==> config.mk <==
export PLATFORM = asap7
export DESIGN_NAME = pitch_lookup_arbiter
export DESIGN_NICKNAME = d
export VERILOG_FILES = /design/src/rtl/pitch_lookup_arbiter_pkg.sv /design/src/rtl/pitch_lookup_arbiter_rr_priority_select.sv /design/src/rtl/pitch_lookup_arbiter.sv
export SDC_FILE = /design/constraint.sdc
export NUM_CORES = 1
export LEC_CHECK = 0
export BUFFER_PORTS_ARGS = -buffer_cell BUFx2_ASAP7_75t_R
export CORE_ASPECT_RATIO = 1.75
export CORE_MARGIN = 0.75
export CORE_UTILIZATION = 55
export CORNER = BC
export CTS_CLUSTER_DIAMETER = 20
export DETAILED_ROUTE_END_ITERATION = 10
export PLACE_DENSITY_LB_ADDON = 0.12
export RECOVER_POWER = 100
export SETUP_SLACK_MARGIN = 15.0
export SLEW_MARGIN = 25
export SYNTH_ARGS = -nofsm -noshare
export SYNTH_HDL_FRONTEND = slang
export SYNTH_SLANG_ARGS = --single-unit
==> constraint.sdc <==
# times in ps, capacitances in fF
create_clock -name i_clk -period 210 [get_ports i_clk]
set_input_delay 31.5 -clock i_clk [delete_from_list [all_inputs] [get_ports i_clk]]
set_output_delay 31.5 -clock i_clk [all_outputs]
set_load 0.5 [all_outputs]
==> src/rtl/pitch_lookup_arbiter_pkg.sv <==
// Shared types and constants for the pitch lookup arbiter and its neighbours.
package pitch_lookup_arbiter_pkg;

  // Default widths, shared with the channel controllers and the pitch table.
  localparam int unsigned DefaultNoteWidth  = 6;
  localparam int unsigned DefaultPitchWidth = 16;

  // Lookup sequencing states.
  typedef enum logic [1:0] {
    StIdle    = 2'd0,
    StIssue   = 2'd1,
    StWait    = 2'd2,
    StRespond = 2'd3
  } state_e;

  // Width of a channel index; never less than one bit.
  function automatic int unsigned idx_width(input int unsigned n);
    if (n <= 1) begin
      return 1;
    end
    return $clog2(n);
  endfunction

endpackage

==> src/rtl/pitch_lookup_arbiter_rr_priority_select.sv <==
// Round-robin first-set search: scans pending starting at rr_ptr and wrapping.
module pitch_lookup_arbiter_rr_priority_select
  import pitch_lookup_arbiter_pkg::*;
#(
  parameter int unsigned NUM_CHANNELS = 4,
  localparam int unsigned IdxW = idx_width(NUM_CHANNELS)
) (
  input  logic [NUM_CHANNELS-1:0] i_pending,
  input  logic [IdxW-1:0]         i_rr_ptr,
  output logic [IdxW-1:0]         o_grant,
  output logic                    o_any
);

  int unsigned      idx;
  logic [IdxW-1:0]  idx_c;

  // First pending channel at or after rr_ptr wins.
  always_comb begin
    o_grant = '0;
    o_any   = 1'b0;
    idx     = 0;
    idx_c   = '0;
    for (int unsigned off = 0; off < NUM_CHANNELS; off++) begin
      idx = 32'(i_rr_ptr) + off;
      if (idx >= NUM_CHANNELS) begin
        idx = idx - NUM_CHANNELS;
      end
      idx_c = IdxW'(idx);
      if (!o_any && i_pending[idx_c]) begin
        o_grant = idx_c;
        o_any   = 1'b1;
      end
    end
  end

endmodule

==> src/rtl/pitch_lookup_arbiter.sv <==
// Shares one pitch lookup table between several channel controllers.
// Requests are latched per channel, granted round-robin, and the table's
// enable/valid handshake is sequenced with a timeout guard.
module pitch_lookup_arbiter
  import pitch_lookup_arbiter_pkg::*;
#(
  parameter int unsigned NUM_CHANNELS   = 4,
  parameter int unsigned NOTE_WIDTH     = DefaultNoteWidth,
  parameter int unsigned PITCH_WIDTH    = DefaultPitchWidth,
  parameter int unsigned TIMEOUT_CYCLES = 15
) (
  input  logic                             i_clk,
  input  logic                             i_rst,
  input  logic [NUM_CHANNELS-1:0]          i_req,
  input  logic [NUM_CHANNELS*NOTE_WIDTH-1:0] i_note,
  output logic [NUM_CHANNELS-1:0]          o_ack,
  output logic [PITCH_WIDTH-1:0]           o_pitch,
  output logic                             o_lookup_enable,
  output logic [NOTE_WIDTH-1:0]            o_lookup_note,
  input  logic                             i_lookup_valid,
  input  logic [PITCH_WIDTH-1:0]           i_lookup_pitch,
  output logic [NUM_CHANNELS-1:0]          o_overrun,
  output logic                             o_timeout
);

  localparam int unsigned IdxW = idx_width(NUM_CHANNELS);

  state_e                  state_q;
  logic [IdxW-1:0]         grant_q;
  logic [IdxW-1:0]         rr_ptr_q;
  logic [IdxW-1:0]         rr_next;
  logic [7:0]              timer_q;
  logic [NOTE_WIDTH-1:0]   lookup_note_q;
  logic [PITCH_WIDTH-1:0]  pitch_q;
  logic                    timeout_q;

  logic [NUM_CHANNELS-1:0] pending_q;
  logic [NUM_CHANNELS-1:0] overrun_q;
  logic [NOTE_WIDTH-1:0]   notes_q [NUM_CHANNELS];

  logic [NUM_CHANNELS-1:0] ack_vec;
  logic [IdxW-1:0]         sel_grant;
  logic                    sel_any;

  pitch_lookup_arbiter_rr_priority_select #(
    .NUM_CHANNELS (NUM_CHANNELS)
  ) u_select (
    .i_pending (pending_q),
    .i_rr_ptr  (rr_ptr_q),
    .o_grant   (sel_grant),
    .o_any     (sel_any)
  );

  // Ack is a one-hot decode of the granted channel while responding.
  always_comb begin
    ack_vec = '0;
    if (state_q == StRespond) begin
      ack_vec[grant_q] = 1'b1;
    end
  end

  // Pointer moves just past the channel that was served.
  always_comb begin
    if (grant_q == IdxW'(NUM_CHANNELS - 1)) begin
      rr_next = '0;
    end else begin
      rr_next = grant_q + IdxW'(1);
    end
  end

  // Per-channel request capture; a fresh request beats a same-cycle ack clear.
  always_ff @(posedge i_clk or posedge i_rst) begin
    if (i_rst) begin
      pending_q <= '0;
      overrun_q <= '0;
      for (int unsigned i = 0; i < NUM_CHANNELS; i++) begin
        notes_q[i] <= '0;
      end
    end else begin
      for (int unsigned i = 0; i < NUM_CHANNELS; i++) begin
        if (i_req[i]) begin
          notes_q[i] <= i_note[i*NOTE_WIDTH +: NOTE_WIDTH];
          if (pending_q[i] && !ack_vec[i]) begin
            overrun_q[i] <= 1'b1;
          end
        end
      end
      pending_q <= (pending_q & ~ack_vec) | i_req;
    end
  end

  // Lookup sequencer: arbitrate, issue, wait for valid or timeout, respond.
  always_ff @(posedge i_clk or posedge i_rst) begin
    if (i_rst) begin
      state_q       <= StIdle;
      grant_q       <= '0;
      rr_ptr_q      <= '0;
      timer_q       <= '0;
      lookup_note_q <= '0;
      pitch_q       <= '0;
      timeout_q     <= 1'b0;
    end else begin
      case (state_q)
        StIdle: begin
          if (sel_any) begin
            grant_q       <= sel_grant;
            lookup_note_q <= notes_q[sel_grant];
            state_q       <= StIssue;
          end
        end
        StIssue: begin
          timer_q <= '0;
          state_q <= StWait;
        end
        StWait: begin
          // A valid on the final wait cycle still counts as a real result.
          if (i_lookup_valid) begin
            pitch_q <= i_lookup_pitch;
            state_q <= StRespond;
          end else if (timer_q == 8'(TIMEOUT_CYCLES - 1)) begin
            pitch_q   <= '0;
            timeout_q <= 1'b1;
            state_q   <= StRespond;
          end else begin
            timer_q <= timer_q + 8'd1;
          end
        end
        StRespond: begin
          rr_ptr_q <= rr_next;
          state_q  <= StIdle;
        end
        default: begin
          state_q <= StIdle;
        end
      endcase
    end
  end

  assign o_ack           = ack_vec;
  assign o_pitch         = (state_q == StRespond) ? pitch_q : '0;
  assign o_lookup_enable = (state_q == StIssue);
  assign o_lookup_note   = lookup_note_q;
  assign o_overrun       = overrun_q;
  assign o_timeout       = timeout_q;

endmodule

==> metrics.yaml, run 1 <==
cts_tree: "done"
fp.dieH_um: 13.9
clock-root-buffer: "BUFx4"
yosys.area.top_type: "DFFASRHQNx1"
synth-seq-cells: 69
num_rows: 45
fin_skew_ps: 2.84
num_vias: 3738
comb_power_share: 0.442
num_io_pins: 79
htree_num_levels: 3
track_usage: 0.109
post-route-util: 0.772
power.density_mw_per_mm2: 28500
crit_top_cell: "BUFx3"
netlist_area_um2: 48.6
firstDrtPassIters: 4
start_util: 0.566
drc: 0
die_x_um: 8.61
first_iter_violations: 67
final_antenna_net_count: 0
drive_gt1_frac: 0.439
setup_slack_ps: 7.56
min_period_ps: 202
place_area_um2: 59.5
area_growth_syn_to_layout_pct: 36.5
crit_family: "buffers and inverters"
rsz0062_at_grt: "yes"
core-area_um2: 85.9
pwr-share-clk: 0.185
numCtsBuffers: 9
grt.overflow.total: 0
report.final.slew_viol_count: 0
yosysWarnings: 1
synth_flop_cell: "DFFASRHQNx1"
synthArstFlopShare: 1.00
cp-start-kind: "flip-flop"
dpl.cell_count: 551
clkSlewWorstSetupHoldPaths_ps: 16
power_mw: 1.89
synth_top_area_frac: 0.538
intPower_mw: 1.22
clock_latency_ps: 46
layout.cells.non_filler: 623
viasPerCell: 6.00
route.m4.wl_um: 71
setup.worst_path.end_class: "primary output"
slew_headroom: 0.464
fmax_mhz: 4940
finalHoldViolCount: 0
fin_tns_setup_ps: 0
required_ps: 179
finalCritPeriodShare: 0.964
route.m3.wl_um: 596
slowest_delay_ps: 44
worst_pin_slew_ps: 171
crit_slowest_cell: "DFFASRHQNx1"
port_buffers: 78
synth.area.top_cells: "DFFASRHQNx1, OA21x2, NAND2x1"
status: "finished clean"
seqPwrFrac: 0.373
grt_max_degree: 49
wire_per_inst_um: 1.60
min_path_type: "in -> reg"
cts_buffer_depth: 2
hold_slack_ps: 6.80
post_synth_num_cell_types: 27
crit_type: "reg -> out"
dp_hpwl_um: 738
fillers: 465
synth_cells: 321
grt_pass1_vias: 3744
antennaDiodeCount: 0
wl_m2_um: 290
power.switching_uw: 672
crit_chain: "BUFx3, NOR2x2, BUFx6f, AND3x4, BUFx3"
ir_drop_v: 0.00707
avgSynthCellArea_um2: 0.151
setup-violations-final: 0
critPathBufInv: 3
pre_cts_slack_ps: 17.2
swShare: 0.355
grt_pass1_wl_um: 1660
clock-sinks: 69
seq_area_frac_synth: 0.538
final_area_um2: 66.4
gp_congestion: 0.542
worstPathMaxFanout: 6
fin_nets: 575
p_leak_nw: 32.9
worstPathArrival_ps: 171
cap_violations: 0
dieArea_um2: 120
wirelength_um: 996
-- area by class of cell --
type | count | area, µm² | area share
flip-flops and latches | 69 | 26.2 | 0.394
multi-input cells | 188 | 19.7 | 0.298
repair buffers | 145 | 11.1 | 0.167
tie cells | 69 | 3.02 | 0.0455
well taps | 90 | 2.62 | 0.0396
inverters | 46 | 2.01 | 0.0303
clock buffers | 13 | 1.47 | 0.0222
clock inverters | 3 | 0.219 | 0.00330
-- synth_stat cells (2+ instances only) --
| cell type | instances |
|---|---|
| OAI21x1 | 7 |
| BUFx2 | 12 |
| AND3x1 | 11 |
| AND2x2 | 26 |
| OA21x2 | 27 |
| NAND2x1 | 28 |
| AO32x1 | 16 |
| INVx1 | 46 |
| OR5x1 | 2 |
| NOR2x1 | 9 |
| DFFASRHQNx1 | 69 |
| AOI221x1 | 6 |
| OR2x2 | 6 |
| XOR2x2 | 2 |
| OR3x1 | 9 |
| AO21x1 | 19 |
| BUFx3 | 3 |
| AND4x1 | 14 |
-- state kept, by name, indices dropped and copies added, names as in the netlist --
name and cells:
pending_q 4, grant_q 2, rr_ptr_q 2, pitch_q 16, o_overrun 4, notes_q 24, o_timeout 1, timer_q 8
state_q 2, o_lookup_note 6
-- power by group through the flow --
| stage | Clock (mW) | Sequential, mW | Combinational [mW] |
|---|---|---|---|
| 2_1_floorplan | 0 | 0.710 | 0.599 |
| 3_5_place_dp | 0 | 0.722 | 0.728 |
| 5_1_grt | 0.370 | 0.712 | 0.874 |
| 6_report | 0.349 | 0.706 | 0.836 |
| 4_1_cts | 0.352 | 0.703 | 0.824 |
| 3_3_place_gp | 0 | 0.721 | 0.716 |
-- worst register-to-register path, stage by stage, from the launching register on --
cell and delay [ps]:
DFFASRHQNx1 58, INVx1 14, OR3x1 31, BUFx3 25, AND4x1 19, AO21x1 17, AOI221x1 12
-- placed cells by master (no fill, tap or decap), types with 8 or more instances in the layout --
master       Yosys  layout
AND2x2          26      26
AND4x1          14      13
AO32x1          16      16
AO21x1          19      19
BUFx3            3      22
INVx1           46      46
BUFx4            0       9
OR3x1            9       9
OA21x2          27      27
NOR2x1           9       8
DFFASRHQNx1     69      69
NAND2x1         28      27
TIEHIx1          1      69
BUFx2           12     122
-- routing by layer --
metal,share of wire,up-vias,GRT usage
M1,-,1427,-
M2,0.29,2044,0.184
M3,0.60,207,0.263
M4,0.071,60,0.0359
M5,0.038,0,0.0416
M6,0,0,0
M7,0,-,0
-- final timing paths --
kind                                           endpoint                    from  slack (ps)  depth (start not counted)
max reg2reg                o_lookup_note[3]$_DFFE_PP0P_  pending_q[1]$_DFF_PP0_          19                          6
max                                            o_ack[3]  state_q[0]$_DFFE_PP0P_           8                          5
min in group asynchronous       notes_q[23]$_DFFE_PP0P_                   i_rst          25                          3
min reg2reg                       o_timeout$_DFFE_PP0P_   o_timeout$_DFFE_PP0P_          38                          1
min                             pitch_q[13]$_DFFE_PP0P_          i_lookup_valid           7                          2
max in group asynchronous       rr_ptr_q[0]$_DFFE_PP0P_                   i_rst          61                          4
-- kinds of logic after synthesis --
group | count (synthesis) | synth area share
xor+xnor | 3 | 0.00990
buf+inv | 63 | 0.0702
simple gates | 107 | 0.200
other cells | 1 | 0.000900
compound gates | 78 | 0.181
flops | 69 | 0.538
-- repair_timing --
item                                   4_1_cts  5_1_grt
resized for setup                           13        4
pin swaps                                    1        0
hold buffers                                44        1
gates cloned                                 0        0
endpoints found under the hold margin       66        2
setup endpoints to repair                   26       26
setup buffers                               10        1
Power figures use the tool's default switching activity.
==> run 2, diff against run 1 <==
--- a/config.mk
+++ b/config.mk
@@ -6,12 +6,14 @@
 export NUM_CORES = 1
 export LEC_CHECK = 0
 export BUFFER_PORTS_ARGS = -buffer_cell BUFx2_ASAP7_75t_R
+export CAP_MARGIN = 5
 export CORE_ASPECT_RATIO = 1.75
-export CORE_MARGIN = 0.75
+export CORE_MARGIN = 1
 export CORE_UTILIZATION = 55
 export CORNER = BC
 export CTS_CLUSTER_DIAMETER = 20
 export DETAILED_ROUTE_END_ITERATION = 10
+export GPL_TIMING_DRIVEN = 0
 export PLACE_DENSITY_LB_ADDON = 0.12
 export RECOVER_POWER = 100
 export SETUP_SLACK_MARGIN = 15.0
==> run 2 against run 1 <==
Effect of this change:
- register-to-register slack worse by 10 ps
- global-route usage is 0.77 points lower
- worst hold slack worse by 3.0 ps
- cell area is 3.4% higher
- clock skew hardly changed
- routed wire length is 4.4% higher
- critical endpoint is now o_pitch[5]
- highest routed layer unchanged
==> metrics.yaml, run 2 (same netlist as run 1, synthesis figures left out) <==
status: "finished clean"
power.density_mw_per_mm2: 29200  # +2.6%
required_ps: 179  # about the same
clock_latency_ps: 46  # about the same
intPower_mw: 1.32  # +8.0%
cts_buffer_depth: 2  # unchanged
largest_reg_flops: 24  # unchanged
cts_tree: "done"
crit_type: "reg -> out"
swShare: 0.344  # -0.0115
gp_congestion: 0.549  # +1.3%
grt_pass1_vias: 3710  # -0.91%
wire_per_inst_um: 1.64  # +2.8%
power.switching_uw: 690  # +2.6%
finalHoldViolCount: 0  # unchanged
worstPathArrival_ps: 174  # +3 ps
area_growth_syn_to_layout_pct: 41.1
grt.overflow.total: 0  # unchanged
min_path_type: "in -> reg"
grt_max_degree: 31  # -37%
numCtsBuffers: 9  # unchanged
dp_hpwl_um: 736  # -0.27%
top_register: "notes_q"
clkSlewWorstSetupHoldPaths_ps: 16  # about the same
num_rows: 45  # unchanged
viasPerCell: 5.97  # -0.58%
core-area_um2: 85.9  # unchanged
reg_top3: "notes_q x24, pitch_q x16, timer_q x8"
num_io_pins: 79  # unchanged
fin_nets: 586  # +1.9%
finalCritPeriodShare: 0.979  # +0.0150
ir_drop_v: 0.00705  # -0.21%
seqPwrFrac: 0.352  # -0.021
pre_cts_slack_ps: 13.8  # -3.37 ps
grt_pass1_wl_um: 1680  # +1.1%
clock-sinks: 69  # unchanged
setup-violations-final: 0  # unchanged
final_common_cell: "BUFx2"
wirelength_um: 1040  # +4.4%
firstDrtPassIters: 4  # unchanged
pwr-share-clk: 0.183  # -0.002
report.final.slew_viol_count: 0  # unchanged
worst_pin_slew_ps: 99.8  # -71.6 ps
track_usage: 0.101  # -0.00774
min_period_ps: 206  # +3.15 ps
first_iter_violations: 92  # +37%
drc: 0  # unchanged
fin_skew_ps: 2.79  # -0.0460 ps
htree_num_levels: 3  # unchanged
die_x_um: 9.11  # +5.8%
start_util: 0.566  # unchanged
layout_common_cells: "BUFx2, DFFASRHQNx1, TIEHIx1, INVx1"
antennaDiodeCount: 0  # unchanged
final_antenna_net_count: 0  # unchanged
slew_headroom: 0.688  # +0.224
setup.worst_path.end_class: "primary output"
cap_violations: 0  # unchanged
num_vias: 3776  # +1.0%
worstPathMaxFanout: 7  # +1
rsz0062_at_grt: "yes"
drive_gt1_frac: 0.442  # +0.00296
fillers: 404  # -13%
cp-start-kind: "flip-flop"
hold_slack_ps: 3.75  # -3.05 ps
setup_slack_ps: 4.40  # -3.15 ps
port_buffers: 77  # -1.3%
fmax_mhz: 4860  # -1.5%
p_leak_nw: 35.9  # +9.3%
comb_power_share: 0.465  # +0.023
fp.dieH_um: 14.4  # +3.6%
post-route-util: 0.798  # +0.0263
clock-root-buffer: "BUFx4"
dieArea_um2: 131  # +9.6%
==> run 2: repair_timing <==
action | 4_1_cts | 5_1_grt
pin swaps | 3 | 2
hold endpoints to repair | 56 | 2
hold buffers | 44 | 1
gates resized for setup | 48 | 16
endpoints found under the setup margin | 23 | 24
setup buffers | 12 | 2
gates cloned | 1 | 0
==> run 2: path summary, 6_finish.rpt <==
path / start / endpoint / slack [ps] / cells past startpoint
max in group asynchronous: i_rst / notes_q[4]$_DFFE_PP0P_ / 53 / 5
hold reg to reg: o_timeout$_DFFE_PP0P_ / o_timeout$_DFFE_PP0P_ / 38 / 1
setup reg to reg: state_q[0]$_DFFE_PP0P_ / timer_q[4]$_DFFE_PP0P_ / 9 / 6
hold / removal: i_lookup_valid / pitch_q[2]$_DFFE_PP0P_ / 4 / 2
setup / recovery: state_q[1]$_DFFE_PP0P_ / o_pitch[5] / 4 / 6
min in group asynchronous: i_rst / timer_q[4]$_DFFE_PP0P_ / 12 / 3
==> run 2: per-stage QoR <==
step                TNS [ps]  power (mW)  cell area (µm²)  std cells
finish                     0        2.01             68.6        633
global route           -8.88        2.07             68.6        633
CTS                        0        2.00             68.8        630
detailed placement         0        1.47             60.5        558
global placement           0        1.45             59.8        556
floorplan                  0        1.31             51.6        389
==> run 2: power groups by stage <==
stage | Clock (mW) | Sequential, mW | Combinational, mW
2_1_floorplan | 0 | 0.710 | 0.599
3_3_place_gp | 0 | 0.722 | 0.730
3_5_place_dp | 0 | 0.722 | 0.746
4_1_cts | 0.372 | 0.707 | 0.923
5_1_grt | 0.384 | 0.712 | 0.973
6_report | 0.367 | 0.706 | 0.933
==> run 2: final cells by class <==
type / instances / area, µm² / area share
Buffer: 17 / 1.59 / 0.0232
Clock buffer: 15 / 1.78 / 0.0259
Multi-Input combinational cell: 188 / 20.2 / 0.294
Tie cell: 69 / 3.02 / 0.0440
Timing Repair Buffer: 139 / 11.2 / 0.164
Sequential cell: 69 / 26.2 / 0.381
Tap cell: 90 / 2.62 / 0.0382
Inverter: 46 / 2.01 / 0.0293
==> run 2: metal layers <==
layer	GRT usage	wire (µm)
M2	0.185	299
M6	0	0
M5	0.0452	57
M4	0.0325	84
M7	0	0
M3	0.227	598
==> run 2: critical path, stage by stage, from the launching register on <==
cell and delay (ps):
DFFASRHQNx1 41, BUFx3 17, NOR2x2 10, BUFx6f 17, BUFx12f 14, AND2x4 15, BUFx6f 11
==> run 3, diff against run 2 <==
--- a/config.mk
+++ b/config.mk
@@ -5,11 +5,12 @@
 export SDC_FILE = /design/constraint.sdc
 export NUM_CORES = 1
 export LEC_CHECK = 0
+export ABC_AREA = 1
 export BUFFER_PORTS_ARGS = -buffer_cell BUFx2_ASAP7_75t_R
 export CAP_MARGIN = 5
 export CORE_ASPECT_RATIO = 1.75
 export CORE_MARGIN = 1
-export CORE_UTILIZATION = 55
+export CORE_UTILIZATION = 57
 export CORNER = BC
 export CTS_CLUSTER_DIAMETER = 20
 export DETAILED_ROUTE_END_ITERATION = 10
==> run 3 against run 2 <==
Effect of this change:
- the run now ends with setup timing unresolved
- cell area increased by 11%
- worst hold slack improved by 2.0 ps
- die area grew 9.8%
- sequential power fell by 1%
- synthesized cell count increased by 31%
- worst setup slack lost 40 ps
- via count up 13%
- clock power grew 1%
- routed wire length up 14%
==> metrics.yaml, run 3 <==
track_usage: 0.105  # +0.00405
r2r_end: "o_lookup_note[2]$_DFFE_PP0P_"
p_leak_nw: 39.0  # +8.5%
core-area_um2: 96.6  # +12%
ir_drop_v: 0.00823  # +17%
num_vias: 4276  # +13%
required_ps: 243  # +64 ps
endpoint: "o_lookup_note[2]$_DFFE_PP0P_"
crit_chain: "BUFx6f, BUFx12f, XOR2x2, NOR2x1, OAI21x1, BUFx3, OAI21x1, AOI21x1, BUFx3, AOI211x1, OAI21x1"
htree_num_levels: 3  # unchanged
r2r_setup_slack_ps: -35  # -44 ps
clock_latency_ps: 46  # about the same
dp_hpwl_um: 852  # +16%
power.density_mw_per_mm2: 36500  # +25%
finalHoldViolCount: 0  # unchanged
worstPathMaxFanout: 8  # +1
start_util: 0.585  # +0.0190
grt.overflow.total: 0  # unchanged
rsz0062_at_grt: "yes"
gp_congestion: 0.574  # +4.6%
ys_top_cells_by_count: "INVx1, DFFASRHQNx1, NOR2x1, AO21x1, NAND2x1"
status: "complete, but fails checks"
post_synth_num_cell_types: 26  # -3.7%
antennaDiodeCount: 0  # unchanged
final_antenna_net_count: 0  # unchanged
worst_pin_slew_ps: 111  # +11.5 ps
port_buffers: 73  # -5.2%
largest_reg_flops: 24  # unchanged
die_x_um: 9.52  # +4.6%
setup-violations-final: 16  # +16
synth-seq-cells: 69  # unchanged
drc: 0  # unchanged
synth_flop_cell: "DFFASRHQNx1"
min_path_type: "in -> async"
synth_top_area_frac: 0.463  # -0.0747
yosysWarnings: 1  # unchanged
synth_cells: 419  # +31%
dieArea_um2: 144  # +9.8%
setup_slack_ps: -35.2  # -39.6 ps
critPathBufInv: 4  # unchanged
r2r-start: "rr_ptr_q[0]$_DFFE_PP0P_"
finalCritPeriodShare: 1.17  # +0.189
numCtsBuffers: 9  # unchanged
synth.area.top_cells: "DFFASRHQNx1, NOR2x1, AO21x1"
reg_top3: "notes_q x24, pitch_q x16, timer_q x8"
first_iter_violations: 113  # +23%
cts_buffer_depth: 2  # unchanged
min_period_ps: 245  # +39.6 ps
drive_gt1_frac: 0.334  # -0.108
avgSynthCellArea_um2: 0.135  # -11%
worstSetupStartpoint: "rr_ptr_q[0]$_DFFE_PP0P_"
cap_violations: 0  # unchanged
seq_area_frac_synth: 0.463  # -0.0747
clock-root-buffer: "BUFx4"
top_register: "notes_q"
crit_family: "buffers and inverters"
layout_common_cells: "BUFx2, INVx1, DFFASRHQNx1, TIEHIx1, NOR2x1"
cp-start-kind: "flip-flop"
worstPathArrival_ps: 278  # +104 ps
violations: "setup timing"
area_growth_syn_to_layout_pct: 34.9
grt_pass1_vias: 4335  # +17%
cts_tree: "done"
yosysMostFrequentCell: "INVx1"
rr_worst_depth: 11  # +5
num_rows: 48  # +6.7%
num_io_pins: 79  # unchanged
wirelength_um: 1190  # +14%
post-route-util: 0.788  # -0.00981
netlist_area_um2: 56.5  # +16%
fin_skew_ps: 3.07  # +0.271 ps
setup.worst_path.end_class: "flip-flop"
power_mw: 2.78  # +39%
clock-sinks: 69  # unchanged
slew_headroom: 0.652  # -0.0361
yosys.area.top_type: "DFFASRHQNx1"
slowest_delay_ps: 43  # +2 ps
report.final.slew_viol_count: 0  # unchanged
viasPerCell: 5.90  # -1.1%
pre_cts_slack_ps: -50.8  # -64.6 ps
fp.dieH_um: 15.2  # +5.0%
clkSlewWorstSetupHoldPaths_ps: 16  # about the same
wire_per_inst_um: 1.64  # -0.35%
crit_slowest_cell: "DFFASRHQNx1"
grt_pass1_wl_um: 1910  # +14%
grt_max_degree: 34  # +9.7%
crit_type: "reg -> reg"
crit_top_cell: "OAI21x1"
cp_num_cells: 11  # +5
synthArstFlopShare: 1.00  # unchanged
fmax_mhz: 4080  # -16%
firstDrtPassIters: 3  # -1
final_common_cell: "BUFx2"
fin_nets: 672  # +15%
## run 3: final cells by class
class	instances	area, µm²
Timing Repair Buffer	126	10.2
Timing Repair inverter	1	0.102
Buffer	19	2.19
Clock buffer	15	1.82
Inverter	74	3.41
Multi-Input combinational cell	256	26.4
Sequential cell	69	26.2
Tie cell	69	3.02
Fill cell	479	20.4
Tap cell	96	2.80
## run 3: where the power goes
group,switching [mW],internal [mW],leakage (nW)
combinational,0.951,0.761,29.6
clock,0.161,0.210,1.46
sequential,0.0797,0.618,7.96
## run 3: repair_timing
item / 4_1_cts / 5_1_grt
resized for setup: 61 / 16
setup endpoints to repair: 33 / 44
endpoints found under the hold margin: 30 / 0
setup buffers: 14 / 8
gates cloned: 5 / 0
pin swaps: 17 / 14
hold buffers: 25 / 0
## run 3: how the worst min path moves through the flow
| stage | from | endpoint | slack, ps |
|---|---|---|---|
| finish | i_rst | pitch_q[2]$_DFFE_PP0P_ | 6 |
| global route | i_note[7] | notes_q[13]$_DFFE_PP0P_ | 6 |
| CTS | i_rst | pitch_q[14]$_DFFE_PP0P_ | 0.9 |
| detailed placement | i_rst | pitch_q[14]$_DFFE_PP0P_ | 41 |
| global placement | i_note[6] | notes_q[12]$_DFFE_PP0P_ | 45 |
| floorplan | i_note[16] | notes_q[10]$_DFFE_PP0P_ | 34 |
## run 3: routing by layer
metal	wire [µm]	vias to the layer above	track usage
M1	-	1650	-
M6	0	0	0
M5	73	0	0.0511
M7	0	-	0
M2	340	2305	0.191
M4	96	64	0.0320
M3	676	257	0.237
## run 3: logic make-up after synthesis
family | after synthesis | synth area share
simple gates | 161 | 0.264
compound gates | 93 | 0.174
buf+inv | 93 | 0.0919
flops | 69 | 0.463
xor+xnor | 2 | 0.00568
other cells | 1 | 0.000775
## run 3: stage by stage
stage / cells / instance area, µm² / hold slack [ps] / TNS (ps)
final: 725 / 76.2 / 5.72 / -290
after floorplan: 487 / 59.8 / 33.8 / -236
after detailed placement: 658 / 68.6 / 41.3 / -355
after CTS: 717 / 76.3 / 0.920 / -201
after global routing: 725 / 76.2 / 5.72 / -419
after global placement: 656 / 67.9 / 45.5 / -346
## run 3: worst register-to-register path: stages (launching register included)
cell and delay, ps:
DFFASRHQNx1 43, BUFx6f 19, BUFx12f 16, XOR2x2 32
NOR2x1 13, OAI21x1 20, BUFx3 19, OAI21x1 8
AOI21x1 15, BUFx3 22, AOI211x1 15, OAI21x1 12
